==> config.mk <==
export PLATFORM = asap7
export DESIGN_NAME = memory_dump_reader
export DESIGN_NICKNAME = d
export VERILOG_FILES = /design/src/rtl/memory_dump_reader.sv
export SDC_FILE = /design/constraint.sdc
export NUM_CORES = 1
export LEC_CHECK = 0
export ABC_AREA = 0
export BUFFER_PORTS_ARGS = -buffer_cell BUFx2_ASAP7_75t_R
export CAP_MARGIN = 20
export CORE_MARGIN = 1
export CORE_UTILIZATION = 50
export CORNER = BC
export DETAILED_ROUTE_END_ITERATION = 10
export MAX_ROUTING_LAYER = M5
export PLACE_DENSITY = 0.81
export SYNTH_ARGS = -nofsm -noshare
export SYNTH_HDL_FRONTEND = slang
export SYNTH_SLANG_ARGS = --single-unit
==> constraint.sdc <==
# times in ps, capacitances in fF
create_clock -name clock -period 250 [get_ports clock]
set_input_delay 12.5 -clock clock [delete_from_list [all_inputs] [get_ports clock]]
set_output_delay 12.5 -clock clock [all_outputs]
set_load 1 [all_outputs]
==> src/rtl/memory_dump_reader.sv <==
// rtl/memory_dump_reader.sv - streams a range of main-memory words out with byte addresses
// Reads are throttled so issued-but-unconsumed words never exceed the 2-entry output FIFO.
module memory_dump_reader #(
  parameter int DATA_WIDTH       = 32,
  parameter int ADDRESS_BITS     = 32,
  parameter int MEM_ADDRESS_BITS = 10
) (
  input  logic                        clock,
  input  logic                        reset,
  input  logic                        dump_start,
  input  logic [MEM_ADDRESS_BITS-1:0] dump_base,
  input  logic [MEM_ADDRESS_BITS:0]   dump_count,
  output logic                        mem_read_en,
  output logic [MEM_ADDRESS_BITS-1:0] mem_read_address,
  input  logic [DATA_WIDTH-1:0]       mem_read_data,
  output logic                        out_valid,
  input  logic                        out_ready,
  output logic [DATA_WIDTH-1:0]       out_data,
  output logic [ADDRESS_BITS-1:0]     out_address,
  output logic                        out_last,
  output logic                        busy,
  output logic                        done
);

  localparam int MAW = MEM_ADDRESS_BITS;

  typedef enum logic [1:0] {IDLE, READ, DRAIN, DONE} state_t;

  state_t                 state_q;
  logic [DATA_WIDTH-1:0]  fifo_data_q [2];
  logic [MAW-1:0]         fifo_idx_q [2];
  logic [1:0]             fifo_last_q;
  logic                   wr_ptr_q;
  logic                   rd_ptr_q;
  logic [1:0]             fifo_cnt_q;
  logic                   inflight_q;
  logic                   inflight_last_q;
  logic [MAW-1:0]         inflight_idx_q;
  logic [MAW-1:0]         next_idx_q;
  logic [MAW-1:0]         addr_hold_q;
  logic [MAW:0]           issue_left_q;

  logic                   fifo_valid;
  logic                   pop;
  logic [2:0]             occupancy;
  logic                   issue;

  assign fifo_valid = (fifo_cnt_q != 2'd0);
  assign pop        = fifo_valid & out_ready;
  assign occupancy  = {1'b0, fifo_cnt_q} + {2'b00, inflight_q};
  // A slot freed by this cycle's pop may be reused by this cycle's issue.
  assign issue      = (state_q == READ) && (issue_left_q != '0) &&
                      (occupancy < (3'd2 + {2'b00, pop}));

  always_ff @(posedge clock) begin
    if (reset) begin
      state_q         <= IDLE;
      for (int i = 0; i < 2; i++) begin
        fifo_data_q[i] <= '0;
        fifo_idx_q[i]  <= '0;
      end
      fifo_last_q     <= '0;
      wr_ptr_q        <= 1'b0;
      rd_ptr_q        <= 1'b0;
      fifo_cnt_q      <= 2'd0;
      inflight_q      <= 1'b0;
      inflight_last_q <= 1'b0;
      inflight_idx_q  <= '0;
      next_idx_q      <= '0;
      addr_hold_q     <= '0;
      issue_left_q    <= '0;
    end else begin
      inflight_q <= issue;
      if (issue) begin
        inflight_idx_q  <= next_idx_q;
        inflight_last_q <= (issue_left_q == (MAW+1)'(1));
        addr_hold_q     <= next_idx_q;
        next_idx_q      <= next_idx_q + MAW'(1);
        issue_left_q    <= issue_left_q - (MAW+1)'(1);
      end
      if (inflight_q) begin
        fifo_data_q[wr_ptr_q] <= mem_read_data;
        fifo_idx_q[wr_ptr_q]  <= inflight_idx_q;
        fifo_last_q[wr_ptr_q] <= inflight_last_q;
        wr_ptr_q              <= ~wr_ptr_q;
      end
      if (pop) begin
        rd_ptr_q <= ~rd_ptr_q;
      end
      fifo_cnt_q <= fifo_cnt_q + {1'b0, inflight_q} - {1'b0, pop};

      case (state_q)
        IDLE: begin
          if (dump_start) begin
            next_idx_q   <= dump_base;
            issue_left_q <= dump_count;
            state_q      <= (dump_count == '0) ? DONE : READ;
          end
        end
        READ: begin
          if (issue && (issue_left_q == (MAW+1)'(1))) begin
            state_q <= DRAIN;
          end
        end
        DRAIN: begin
          if (pop && fifo_last_q[rd_ptr_q]) begin
            state_q <= DONE;
          end
        end
        DONE: begin
          state_q <= IDLE;
        end
        default: state_q <= IDLE;
      endcase
    end
  end

  // Outputs are forced low while reset is asserted, not just after it is sampled.
  assign mem_read_en      = issue & ~reset;
  assign mem_read_address = reset ? '0 : (issue ? next_idx_q : addr_hold_q);
  assign out_valid        = fifo_valid & ~reset;
  assign out_data         = reset ? '0 : fifo_data_q[rd_ptr_q];
  assign out_address      = reset ? '0 :
                            ADDRESS_BITS'(fifo_idx_q[rd_ptr_q]) * ADDRESS_BITS'(DATA_WIDTH / 8);
  assign out_last         = fifo_last_q[rd_ptr_q] & fifo_valid & ~reset;
  assign busy             = (state_q != IDLE) & ~reset;
  assign done             = (state_q == DONE) & ~reset;

endmodule
### Word-level counts from Yosys, hierarchy flattened

Memories as Yosys holds them, arrays and structs flattened. A register that Yosys moved wholly into a read port is not among the register bits.
Cells that the tools add are included.

| operators by class | value |
|---|---|
| muxes and demuxes | 35 |
| bitwise logic cells | 10 |
| add/subtract/negate cells | 6 |
| reductions and logical operators | 13 |
| equality and inequality tests | 7 |
| $lt $le $gt $ge | 4 |

Operators with widths:

| cell | number |
|---|---|
| 2-to-1 mux 32 bit | 2 |
| 2-to-1 mux 10 bit | 6 |
| 2-to-1 mux 11 bit | 3 |
| OR reduction 32 bit | 1 |
| 2-to-1 mux 1 bit | 16 |
| 2-to-1 mux 12 bit | 1 |
| == test 11 x 1 -> 1 bit, second input constant | 1 |
| zero test 11 bit | 1 |
| nonzero test 11 bit | 1 |
| subtractor 11 x 1 -> 11 bit, second input constant | 1 |
| adder 10 x 1 -> 10 bit, second input constant | 1 |
| OR reduction 10 bit | 1 |
| 2-to-1 mux 2 bit | 4 |
| case mux 2 bit (4 select lines) | 1 |
| AND 1 bit | 7 |
| logical AND 1 bit | 5 |
| == test 2 bit, second input constant | 2 |
| less-than comparator 1 x 2 -> 1 bit, second input constant | 2 |
| != test 2 bit, second input constant | 2 |
| nonzero test 2 bit | 2 |
| adder 2 x 1 -> 3 bit | 1 |
| adder 2 x 1 -> 3 bit, first input constant | 1 |
| less-than comparator 3 bit | 1 |
| NOT 1 bit | 3 |
| 9 further kinds | 9 |

| storage, ports and cells | value |
|---|---|
| register bits | 51 |
| bits of input ports | 57 |
| memories kept | 2 |
| output and inout bits | 79 |
| memory bits (writable) | 84 |

Memory list:

| name | words | bits a word | read ports | clocked after memory_dff | write ports | line | source |
|---|---|---|---|---|---|---|---|
| fifo_data_q | 2 | 32 | 1 | 1 | 2 | 30 | `logic [DATA_WIDTH-1:0] fifo_data_q [2];` |
| fifo_idx_q | 2 | 10 | 1 | 1 | 2 | 31 | `logic [MAW-1:0] fifo_idx_q [2];` |

### Logic depth before layout (Yosys ltp)

Gate-level depths: netlist of run 1.

| depth | value |
|---|---|
| word-level depth | 8 |
| gate-level depth with buffers | 7 |
| gate-level depth less buffers | 5 |

### Worst setup path after synthesis of run 1

Ideal clock, no wire load.

| path | value |
|---|---|
| path kind | register to register |
| start point | register issue_left_q[0] |
| end point | register issue_left_q[7] |
| required time | 234.9 ps |
| stages on the path, launching flop included | 8 |
| slack | 56.3 ps |
| period minus slack after synthesis | 193.7 ps |
| setup time | 15.1 ps |
| arrival | 178.6 ps |
| cells stage by stage | DFFHQNx1 -> BUFx6f -> AND4x2 -> AND3x1 -> OR3x2 -> BUFx3 -> OA211x2 -> OA21x2 |

| on the way | value |
|---|---|
| cells in the longest elaborated chain, start to end | 6 |
| elaborated cells on any way between the ends | 7 |
| those cells by class | add/sub: 1; mux: 3; reduce/logical: 3 |

RTL lines:

| item | line | source |
|---|---|---|
| start, declared | 41 | `logic [MAW:0] issue_left_q;` |
| start signal, assigned | 79 | `issue_left_q <= issue_left_q - (MAW+1)'(1);` |
| start signal, assigned | 96 | `issue_left_q <= dump_count;` |
| branches (longest 3 deep; another with subtractor 11 x 1 -> 11 bit) | n/a |  |
| 2-to-1 mux 11 bit (*) | 74 | `if (issue) begin` |
| 2-to-1 mux 11 bit | 94 | `if (dump_start) begin` |
| 2-to-1 mux 11 bit (*) | 92 | `case (state_q)` |

Mark *: on every way between the ends.
A chain may end at the register's enable or synchronous reset.

### Worst setup path in the final report of run 1

| path | value |
|---|---|
| start point | register issue_left_q[5] |
| end point | output mem_read_address[8] |

| on the way | value |
|---|---|
| cells in the longest elaborated chain, start to end | 5 |

RTL lines:

| item | line | source |
|---|---|---|
| nonzero test 11 bit | 52 | `assign issue = (state_q == READ) && (issue_left_q != '0) &&` |
| logical AND 1 bit (2 in series) | 52 |  |
| 2-to-1 mux 10 bit (2 in series) | n/a |  |
| end, declared | 14 | `output logic [MEM_ADDRESS_BITS-1:0] mem_read_address,` |

Every way passes these cells.

==> results of run 1 <==
==> registers in the layout, summed over array words and instances, names as in the netlist, named ones only <==
signal           flops
addr_hold_q         10
fifo_cnt_q           2
fifo_data_q         64
fifo_idx_q          20
fifo_last_q          2
inflight_idx_q      10
inflight_last_q      1
inflight_q           1
issue_left_q        11
next_idx_q          10
rd_ptr_q             1
state_q              2
wr_ptr_q             1
==> cell families after synthesis <==
logic type | share of synthesized area [%]
compound gates | 30.1
buf+inv | 11.2
xor+xnor | 0.882
other cells | 0.0481
simple gates | 14.1
flops | 43.6
==> worst paths after layout <==
check | startpoint | to | slack (ps) | cells after the start
max reg2reg | fifo_cnt_q[0] | issue_left_q[8] | 12 | 10
max | issue_left_q[5] | mem_read_address[8] | 2 | 6
min | mem_read_data[30] | fifo_data_q[1][30] | 2 | 5
min reg2reg | addr_hold_q[4] | addr_hold_q[4] | 34 | 1
==> critical path: cells and delay by family, from the launching register on <==
family	cells	cell delay, ps
DFF	1	44
and+or+nand+nor	3	74
buffers and inverters	2	37
AOI/OAI and AO/OA	1	13
==> timing repair <==
action,CTS,global route
hold buffers,183,35
setup buffers,16,14
pin swaps,6,8
setup endpoints to repair,11,10
resized for setup,18,2
hold endpoints to repair,89,20
==> per-stage QoR <==
step / total power (W) / worst slack [ps]
after floorplan: 0.00208 / 56.3
after global placement: 0.00224 / 34.7
after detailed placement: 0.00226 / 32.0
after CTS: 0.00335 / 0.0313
after global routing: 0.00350 / -3.76
final: 0.00342 / 2.32
==> cell usage in the layout (no fill, tap or decap), types with 22 or more instances in the layout <==
master and n:
AO22x1 64, AOI21x1 38, BUFx2 331, BUFx3 41, DFFHQNx1 132, INVx1 100, NAND2x1 50, OA211x2 46
OAI22x1 22, TIELOx1 22
==> per-layer routing <==
metal / wire [µm] / vias to the layer above
M1: - / 3050
M2: 778 / 4132
M3: 1220 / 621
M4: 237 / 99
M5: 69 / 0
M6: 0 / 0
M7: 0 / -
==> cell type report <==
type | count | area (µm²) | area share, %
tie cells | 22 | 0.962 | 0.768
clock buffers | 20 | 4.16 | 3.31
well taps | 98 | 2.86 | 2.28
clock inverters | 12 | 2.89 | 2.30
inverters | 101 | 4.43 | 3.54
flip-flops and latches | 136 | 39.7 | 31.7
repair buffers | 381 | 29.0 | 23.1
multi-input cells | 371 | 41.3 | 33.0
==> power by group <==
part	leakage, nW	switching (W)	internal, W
registers	22.4	0.000141	0.00109
logic	49.0	0.000607	0.000664
clock network	5.19	0.000410	0.000513
total	76.6	0.00116	0.00226
==> summary.txt, run 1 <==
STA
  – Clock Skew: 3.92 ps
  – Unrepaired setup endpoints after global routing: yes
  – Fin. Hold Viols: 0
  – Slew HR: ~66%
  – Setup TNS: 0 ps
  – Period utilization: 99.1%
  – Slew @ Worst Pin: approximately 110 ps
  – Period minus WS final: about 250 ps
  – Final setup fails: 0
  – Highest Clock Rate: approximately 4000 MHz
  – Hold Slack: around 1.8 ps
  – Slew Limit Fails: 0

Placement
  – Buffers on Ports: around 110
  – Dpl hpwl: around 1.3 mm
  – Post-Place Cells: ~860
  – Dpl cell area: 99.3 µm²
  – GP Congestion: slightly below 0.6

Floorplan
  – Die Ht: 15.5 µm
  – Core area: ~180 µm²
  – Die ar.: roughly 240 µm²
  – Initial Utilization: 51.1%
  – Row Count: 49
  – Io pins: roughly 140
  – Die width: approximately 15 µm

Layout
  – Fillers: 698
  – Util after Layout: a little over two thirds
  – # diodes: 0
  – Layout area overhead: 37.8%
  – Cell Count, Final, Fillers Out: 1141
  – Final nets: ~1100
  – Final non-filler cell area: 125 µm²
  – Share of cells above drive strength 1: between 40% and 50%

Yosys
  – Yosys warns: 1
  – Post-Synthesis Cell Area: ~91 µm²
  – Most common cell in the netlist: DFFHQNx1
  – Synth async-reset ratio: 0%
  – Ys flop type: DFFHQNx1
  – Register area share after synthesis: a little over two fifths
  – Synth Area per Inst: 0.133 µm²
  – Synth area leaders: DFFHQNx1, AO22x1, OA211x2
  – Post-synth top cells: DFFHQNx1, INVx1, BUFx2
  – Cells after Synth: 685
  – Largest area contributor in the netlist: DFFHQNx1
  – Synthesized flop and latch total: between 100 and 150
  – Netlist cell types: 32
  – Synth top area share: a little over two fifths

Power
  – Maximum VDD drop: 8.46 mV
  – LEAKAGE: ~77 nW
  – Pwr/cell area: about 27000 nW/µm²

Route
  – Router iterations before antenna repair: 4
  – Via Count: a little under 8000
  – Via density: approximately 7
  – Wirelength, routed: 2.31 mm
  – Post-DRT Antenna Nets: 0
  – DR WL/cell: a little over 2 µm
  – DRC viols: 0
  – DR iter-0 viols: 189

Run
  – Max cap viols: 0

Worst hold path
  – Type of the most critical hold path: in -> reg

Critical path
  – Kind of critical path: reg -> out
  – CP Capture Type: output pin
  – Worst path arrival time: 235 ps
  – CP Max Fanout: 13
  – CP Cell Sequence: AND3x2 -> AND3x1 -> OR3x2 -> BUFx6f -> AOI21x1 -> BUFx2
  – Slowest stage cell on the critical path: DFFHQNx1
  – Crit start category: register
  – Required @ worst endpoint: around 240 ps
  – Worst path max stage delay: 44 ps

CTS
  – Clock Path Buffers: 2
  – Num CTS Buffers: 17
  – Worst skew pair latency: approximately 60 ps
  – Clk root buf: BUFx4
  – CTS tree: done
  – Sink Count: approximately 140
  – H-tree lvl count: 4
  – Worst-path clk slew: approximately 13 ps

Global routing
  – Largest net degree at the start of global routing: 40
  – Global route hottest layer: M3
  – Total track usage: about 15%
  – Vias in the first global route: between 7000 and 8000
  – First-pass GRT wire length: 3.55 mm
  – M4 Use GR: under 10%
  – M2 Resource Use GR: 24.1%
  – Overflow after GRT: 0
  – Grt M3 use: around 25%

Outcome
  – Status: completed
Power figures use the tool's default switching activity.
==> inputs of run 2 (changes only) <==
==> constraint.sdc (replaced) <==
# times in ps, capacitances in fF
create_clock -name clock -period 250 [get_ports clock]
set_input_delay 75 -clock clock [delete_from_list [all_inputs] [get_ports clock]]
set_output_delay 75 -clock clock [all_outputs]
set_load 1 [all_outputs]
==> run 2 against run 1 <==
The flow now finishes with violations (negative setup slack). Die area unchanged. Sequential power about the same. Worst setup slack worse by 56 ps. Largest cell class unchanged.
==> summary.txt, run 2 (same netlist as run 1, synthesis figures left out) <==
Outcome
  – Status: finished with violations (was completed)
  – Failing checks: negative setup slack

Critical path
  – CP Max Fanout: 6 (was 13)
  – Family with the most delay on the worst path: simple AND/OR/NAND/NOR gates (unchanged)
  – Kind of critical path: reg -> out (unchanged)
  – Crit start category: register (unchanged)
  – Worst path arrival time: 228 ps (was 235 ps)
  – CP Capture Type: output pin (unchanged)
  – Slowest stage cell on the critical path: DFFHQNx1 (unchanged)
  – Required @ worst endpoint: 175 ps (was 238 ps)
  – Worst path max stage delay: 42 ps (was 44 ps)
  – CP Cell Sequence: AND4x2 -> NAND3x2 -> AND3x4 -> AO21x1 -> AOI21x1 -> BUFx3 (was AND3x2 -> AND3x1 -> OR3x2 -> BUFx6f -> AOI21x1 -> BUFx2)
  – Worst Path Buf+Inv: 1 (was 2)

STA
  – Fin. Hold Viols: 0 (unchanged)
  – Highest Clock Rate: 3300 MHz (was 4040 MHz)
  – Period utilization: 121% (was 99.1%)
  – Period minus WS final: 303 ps (was 248 ps)
  – Worst setup margin: -53.3 ps (was 2.32 ps)
  – Final setup fails: 53 (was 0)
  – Slew HR: 71.0% (was 66.4%)
  – Slew Limit Fails: 0 (unchanged)
  – Clock Skew: 5.91 ps (was 3.92 ps)
  – Slew @ Worst Pin: 92.8 ps (was 108 ps)
  – Setup TNS: -1362 ps (was 0 ps)
  – Unrepaired setup endpoints after global routing: yes (unchanged)

Floorplan
  – Io pins: 136 (unchanged)
  – Die Ht: 15.5 µm (unchanged)
  – Initial Utilization: 51.1% (unchanged)
  – Die width: 15.5 µm (unchanged)
  – Row Count: 49 (unchanged)
  – Core area: 178 µm² (unchanged)
  – Die ar.: 240 µm² (unchanged)

Layout
  – Util after Layout: 64.0% (was 70.5%)
  – Final nets: 894 (was 1087)
  – Share of cells above drive strength 1: 37.2% (was 49.8%)
  – Commonest non-fill, non-tap cells in the layout: DFFHQNx1, BUFx3, INVx1 (was BUFx2, DFFHQNx1, INVx1)
  – Max reg flops: 64 (unchanged)
  – Biggest regs: fifo_data_q x64, fifo_idx_q x20, issue_left_q x11 (unchanged)
  – Cell Count, Final, Fillers Out: 948 (was 1141)
  – Commonest non-fill, non-tap cell in the layout: DFFHQNx1 (was BUFx2)
  – Layout area overhead: 25.1% (was 37.8%)
  – Fillers: 822 (was 698)
  – Biggest register: fifo_data_q (unchanged)
  – # diodes: 0 (unchanged)

Global routing
  – Largest net degree at the start of global routing: 41 (was 40)
  – Overflow after GRT: 0 (unchanged)
  – Total track usage: 13.3% (was 14.6%)
  – Vias in the first global route: 6486 (was 7321)
  – First-pass GRT wire length: 3.20 mm (was 3.55 mm)

CTS
  – H-tree lvl count: 4 (unchanged)
  – Clock Path Buffers: 2 (unchanged)
  – Worst-path clk slew: 13 ps (about the same)
  – CTS tree: done (unchanged)
  – Worst skew pair latency: 64 ps (was 62 ps)
  – Num CTS Buffers: 17 (unchanged)
  – Sink Count: 136 (unchanged)
  – Clk root buf: BUFx4 (unchanged)

Route
  – DR WL/cell: 2.17 µm (was 2.02 µm)
  – Via density: 7.38 (was 6.93)
  – Wirelength, routed: 2.06 mm (was 2.31 mm)
  – WL M3: 1.02 mm (was 1.22 mm)
  – Top Layer Used: M5 (unchanged)
  – Post-DRT Antenna Nets: 0 (unchanged)
  – DR iter-0 viols: 214 (was 189)
  – Router iterations before antenna repair: 4 (unchanged)
  – M4 WL: 231 µm (was 237 µm)
  – DRC viols: 0 (unchanged)
  – Via Count: 6992 (was 7902)
  – Routed length on M2: 744 µm (was 778 µm)

Placement
  – Post-Place Cells: 892 (was 861)
  – Dpl hpwl: 1.40 mm (was 1.34 mm)
  – GP Congestion: 0.606 (was 0.594)
  – Buffers on Ports: 113 (unchanged)
  – Place WS: -32.4 ps (was 32.0 ps)

Power
  – Power Total: 0.00342 W (about the same)
  – LEAKAGE: 73.9 nW (was 76.6 nW)
  – Maximum VDD drop: 8.24 mV (was 8.46 mV)
  – Pwr/cell area: 30100 nW/µm² (was 27300 nW/µm²)

Worst hold path
  – Type of the most critical hold path: in -> reg (unchanged)

Run
  – Max cap viols: 0 (unchanged)
==> run 2: layer usage <==
layer  up-vias  global-route usage (%)
M7           -                       -
M6           0                       -
M5           0                    3.00
M4          79                    3.18
M3         547                    20.7
M2        3699                    23.0
M1        2667                       -
==> run 2: final cells by class <==
| cell class | count | area, µm² | share of cell area, % |
|---|---|---|---|
| multi-input cells | 373 | 41.8 | 36.7 |
| flip-flops and latches | 136 | 39.7 | 34.9 |
| repair buffers | 186 | 17.1 | 15.1 |
| inverters | 101 | 4.42 | 3.88 |
| clock buffers | 19 | 4.24 | 3.73 |
| well taps | 98 | 2.86 | 2.51 |
| clock inverters | 13 | 2.70 | 2.37 |
| tie cells | 22 | 0.962 | 0.846 |
==> run 2: final timing paths <==
kind                            slack, ps              start             endpoint  depth (start not counted)
worst max-delay path                  -53    issue_left_q[0]  mem_read_address[1]                          6
worst min-delay path                   24  mem_read_data[23]   fifo_data_q[1][23]                          2
worst max register to register         12    issue_left_q[0]        next_idx_q[3]                          8
worst min register to register         35     addr_hold_q[9]       addr_hold_q[9]                          1
==> run 2: timing repair <==
action | 4_1_cts | 5_1_grt
pin swaps | 8 | 4
endpoints found under the setup margin | 54 | 56
hold buffers | 0 | 0
setup buffers | 9 | 6
gates cloned | 8 | 2
resized for setup | 78 | 9
==> run 2: per-stage QoR <==
step / cell area [µm²] / hold slack, ps
after global placement: 102 / 34.4
after CTS: 113 / 23.8
after detailed placement: 102 / 34.5
after global routing: 114 / 21.0
after floorplan: 92.2 / 33.4
final: 114 / 24.4
==> run 2: power breakdown <==
part | internal, W | switching, W | total (W)
registers | 0.00109 | 0.000127 | 0.00121
logic | 0.000659 | 0.000609 | 0.00127
clock network | 0.000530 | 0.000410 | 0.000940
total | 0.00227 | 0.00115 | 0.00342
==> inputs of run 3 (changes only) <==
--- a/config.mk
+++ b/config.mk
@@ -6,14 +6,14 @@
 export NUM_CORES = 1
 export LEC_CHECK = 0
 export ABC_AREA = 0
-export BUFFER_PORTS_ARGS = -buffer_cell BUFx2_ASAP7_75t_R
 export CAP_MARGIN = 20
 export CORE_MARGIN = 1
-export CORE_UTILIZATION = 50
+export CORE_UTILIZATION = 45
 export CORNER = BC
 export DETAILED_ROUTE_END_ITERATION = 10
+export DONT_BUFFER_PORTS = 1
 export MAX_ROUTING_LAYER = M5
-export PLACE_DENSITY = 0.81
+export PLACE_DENSITY = 0.69
 export SYNTH_ARGS = -nofsm -noshare
 export SYNTH_HDL_FRONTEND = slang
 export SYNTH_SLANG_ARGS = --single-unit
==> run 3 against run 2 <==
The run still ends with negative setup slack unresolved. Non-clock buffer count is 124 lower. Sequential power hardly changed. Global-route usage is 1.5 points lower. Final cell count is 13% lower. Sequential share of layout area is 3.5 points higher. Fmax is 4.9% higher. Clock power is 2% lower. Worst setup slack better by 14 ps. Routed wire length is 3.9% lower. Combinational power is 13% lower. Design area is 9.2% lower. Clock skew is 1.3 ps lower. Critical path type unchanged. Critical endpoint is now mem_read_address[0]. Largest cell class unchanged.
==> summary.txt, run 3 (same netlist as run 1, synthesis figures left out) <==
Route
  – DR WL/cell: 2.39 µm (was 2.17 µm)
  – Via density: 7.64 (was 7.38)
  – Wirelength, routed: 1.98 mm (was 2.06 mm)
  – Router iterations before antenna repair: 4 (unchanged)
  – Via Count: 6331 (was 6992)
  – DR iter-0 viols: 156 (was 214)
  – Post-DRT Antenna Nets: 0 (unchanged)
  – DRC viols: 0 (unchanged)

Power
  – Pwr/cell area: 31200 nW/µm² (was 30100 nW/µm²)
  – Maximum VDD drop: 7.22 mV (was 8.24 mV)
  – LEAKAGE: 65.2 nW (was 73.9 nW)

STA
  – Period minus WS final: 289 ps (was 303 ps)
  – Worst setup margin: -39.2 ps (was -53.3 ps)
  – Slew @ Worst Pin: 108 ps (was 92.8 ps)
  – Unrepaired setup endpoints after global routing: yes (unchanged)
  – Period utilization: 116% (was 121%)
  – Slew HR: 66.3% (was 71.0%)
  – Clock Skew: 4.57 ps (was 5.91 ps)
  – Fin. Hold Viols: 0 (unchanged)
  – Slew Limit Fails: 0 (unchanged)
  – Highest Clock Rate: 3460 MHz (was 3300 MHz)
  – Final setup fails: 34 (was 53)

Floorplan
  – Core area: 199 µm² (was 178 µm²)
  – Initial Utilization: 45.8% (was 51.1%)
  – Io pins: 136 (unchanged)
  – Die width: 16.2 µm (was 15.5 µm)
  – Row Count: 52 (was 49)
  – Die Ht: 16.2 µm (was 15.5 µm)
  – Die ar.: 263 µm² (was 240 µm²)

Worst hold path
  – Worst Hold Launch: reset (was mem_read_data[23])
  – Type of the most critical hold path: in -> reg (unchanged)
  – Worst Hold End: next_idx_q[8] (was fifo_data_q[1][23])
  – Hold path depth: 1 (was 2)

Placement
  – GP Congestion: 0.610 (was 0.606)
  – Buffers on Ports: 0 (was 113)
  – Dpl hpwl: 1.34 mm (was 1.40 mm)
  – Place WS: -0.221 ps (was -32.4 ps)

CTS
  – Clk root buf: BUFx4 (unchanged)
  – Worst skew pair latency: 63 ps (was 64 ps)
  – CTS tree: done (unchanged)
  – Num CTS Buffers: 17 (unchanged)
  – Clock Path Buffers: 2 (unchanged)
  – Sink Count: 136 (unchanged)
  – Hold-fix buffers, CTS: 0 (unchanged)
  – H-tree lvl count: 4 (unchanged)
  – Worst-path clk slew: 14 ps (was 13 ps)

Layout
  – Biggest register: fifo_data_q (unchanged)
  – Max reg flops: 64 (unchanged)
  – Fillers: 977 (was 822)
  – Commonest non-fill, non-tap cells in the layout: DFFHQNx1, INVx1, AO22x1 (was DFFHQNx1, BUFx3, INVx1)
  – Final nets: 769 (was 894)
  – Layout area overhead: 13.6% (was 25.1%)
  – Share of cells above drive strength 1: 26.2% (was 37.2%)
  – Biggest regs: fifo_data_q x64, fifo_idx_q x20, issue_left_q x11 (unchanged)
  – Util after Layout: 52.0% (was 64.0%)
  – Commonest non-fill, non-tap cell in the layout: DFFHQNx1 (unchanged)
  – # diodes: 0 (unchanged)

Global routing
  – Vias in the first global route: 5929 (was 6486)
  – Largest net degree at the start of global routing: 50 (was 41)
  – Total track usage: 11.8% (was 13.3%)
  – First-pass GRT wire length: 3.08 mm (was 3.20 mm)
  – Overflow after GRT: 0 (unchanged)

Critical path
  – Worst Reg-to-Reg Cells: 7 (was 8)
  – Kind of critical path: reg -> out (unchanged)
  – FF-to-FF setup slack: 29 ps (was 12 ps)
  – CP Max Fanout: 9 (was 6)
  – Required @ worst endpoint: 175 ps (about the same)
  – Worst R2R Start: issue_left_q[4] (was issue_left_q[0])
  – R2R Path End: state_q[0] (was next_idx_q[3])
  – Worst path arrival time: 214 ps (was 228 ps)
  – CP Capture Type: output pin (unchanged)
  – Crit start category: register (unchanged)

Outcome
  – Status: finished with violations (unchanged)
  – Failing checks: negative setup slack (unchanged)

Run
  – Max cap viols: 0 (unchanged)
==> run 3: repair_timing <==
action | CTS | global route
setup buffers | 6 | 4
setup endpoints to repair | 50 | 54
gates resized for setup | 28 | 7
pin swaps | 2 | 4
cloned | 7 | 1
==> run 3: layout make-up <==
class,instances,area [µm²],share of cell area [%]
multi-input cells,372,41.4,40.1
flip-flops and latches,136,39.7,38.4
repair buffers,62,7.23,7.00
inverters,101,4.42,4.27
clock buffers,19,4.04,3.91
well taps,104,3.03,2.93
clock inverters,13,2.55,2.47
tie cells,22,0.962,0.931
==> run 3: metal layers <==
| metal | track usage (%) | vias to the layer above | routed length [µm] |
|---|---|---|---|
| M7 | - | - | 0 |
| M6 | - | 0 | 0 |
| M5 | 2.76 | 0 | 81 |
| M4 | 4.32 | 77 | 250 |
| M3 | 17.5 | 474 | 934 |
| M2 | 19.8 | 3364 | 714 |
| M1 | - | 2416 | - |
==> run 3: stage by stage <==
step / total power [W] / hold slack (ps) / setup TNS (ps) / std cells / cell area (µm²)
global route: 0.00332 / 2.11 / -907 / 829 / 103
global placement: 0.00221 / 34.7 / 0 / 779 / 93.5
CTS: 0.00321 / 6.29 / -655 / 824 / 103
detailed placement: 0.00223 / 35.4 / -0.221 / 779 / 93.5
floorplan: 0.00211 / 33.4 / -72.7 / 706 / 92.2
finish: 0.00323 / 5.85 / -569 / 829 / 103
==> run 3: power by group <==
group / switching (W) / leakage, nW / internal (W)
logic: 0.000555 / 37.7 / 0.000541
registers: 0.000127 / 22.3 / 0.00108
clock network: 0.000415 / 5.16 / 0.000506
total: 0.00110 / 65.2 / 0.00213
==> run 3: how the worst max path moves through the flow <==
| stage | from | to | slack [ps] |
|---|---|---|---|
| 5_1_grt | issue_left_q[4] | mem_read_address[3] | -45 |
| 4_1_cts | issue_left_q[5] | mem_read_address[0] | -44 |
| 3_3_place_gp | out_ready | mem_read_en | 0.08 |
| 3_5_place_dp | out_ready | mem_read_address[3] | -0.2 |
| 6_report | issue_left_q[4] | mem_read_address[0] | -39 |
| 2_1_floorplan | out_ready | mem_read_address[5] | -8 |
==> run 3: critical path, cell delays in order, from the launching register on <==
cell      delay (ps)
DFFHQNx1          41
AND3x2            21
AND3x4            25
OR3x2             29
BUFx6f            18
AOI21x1           13
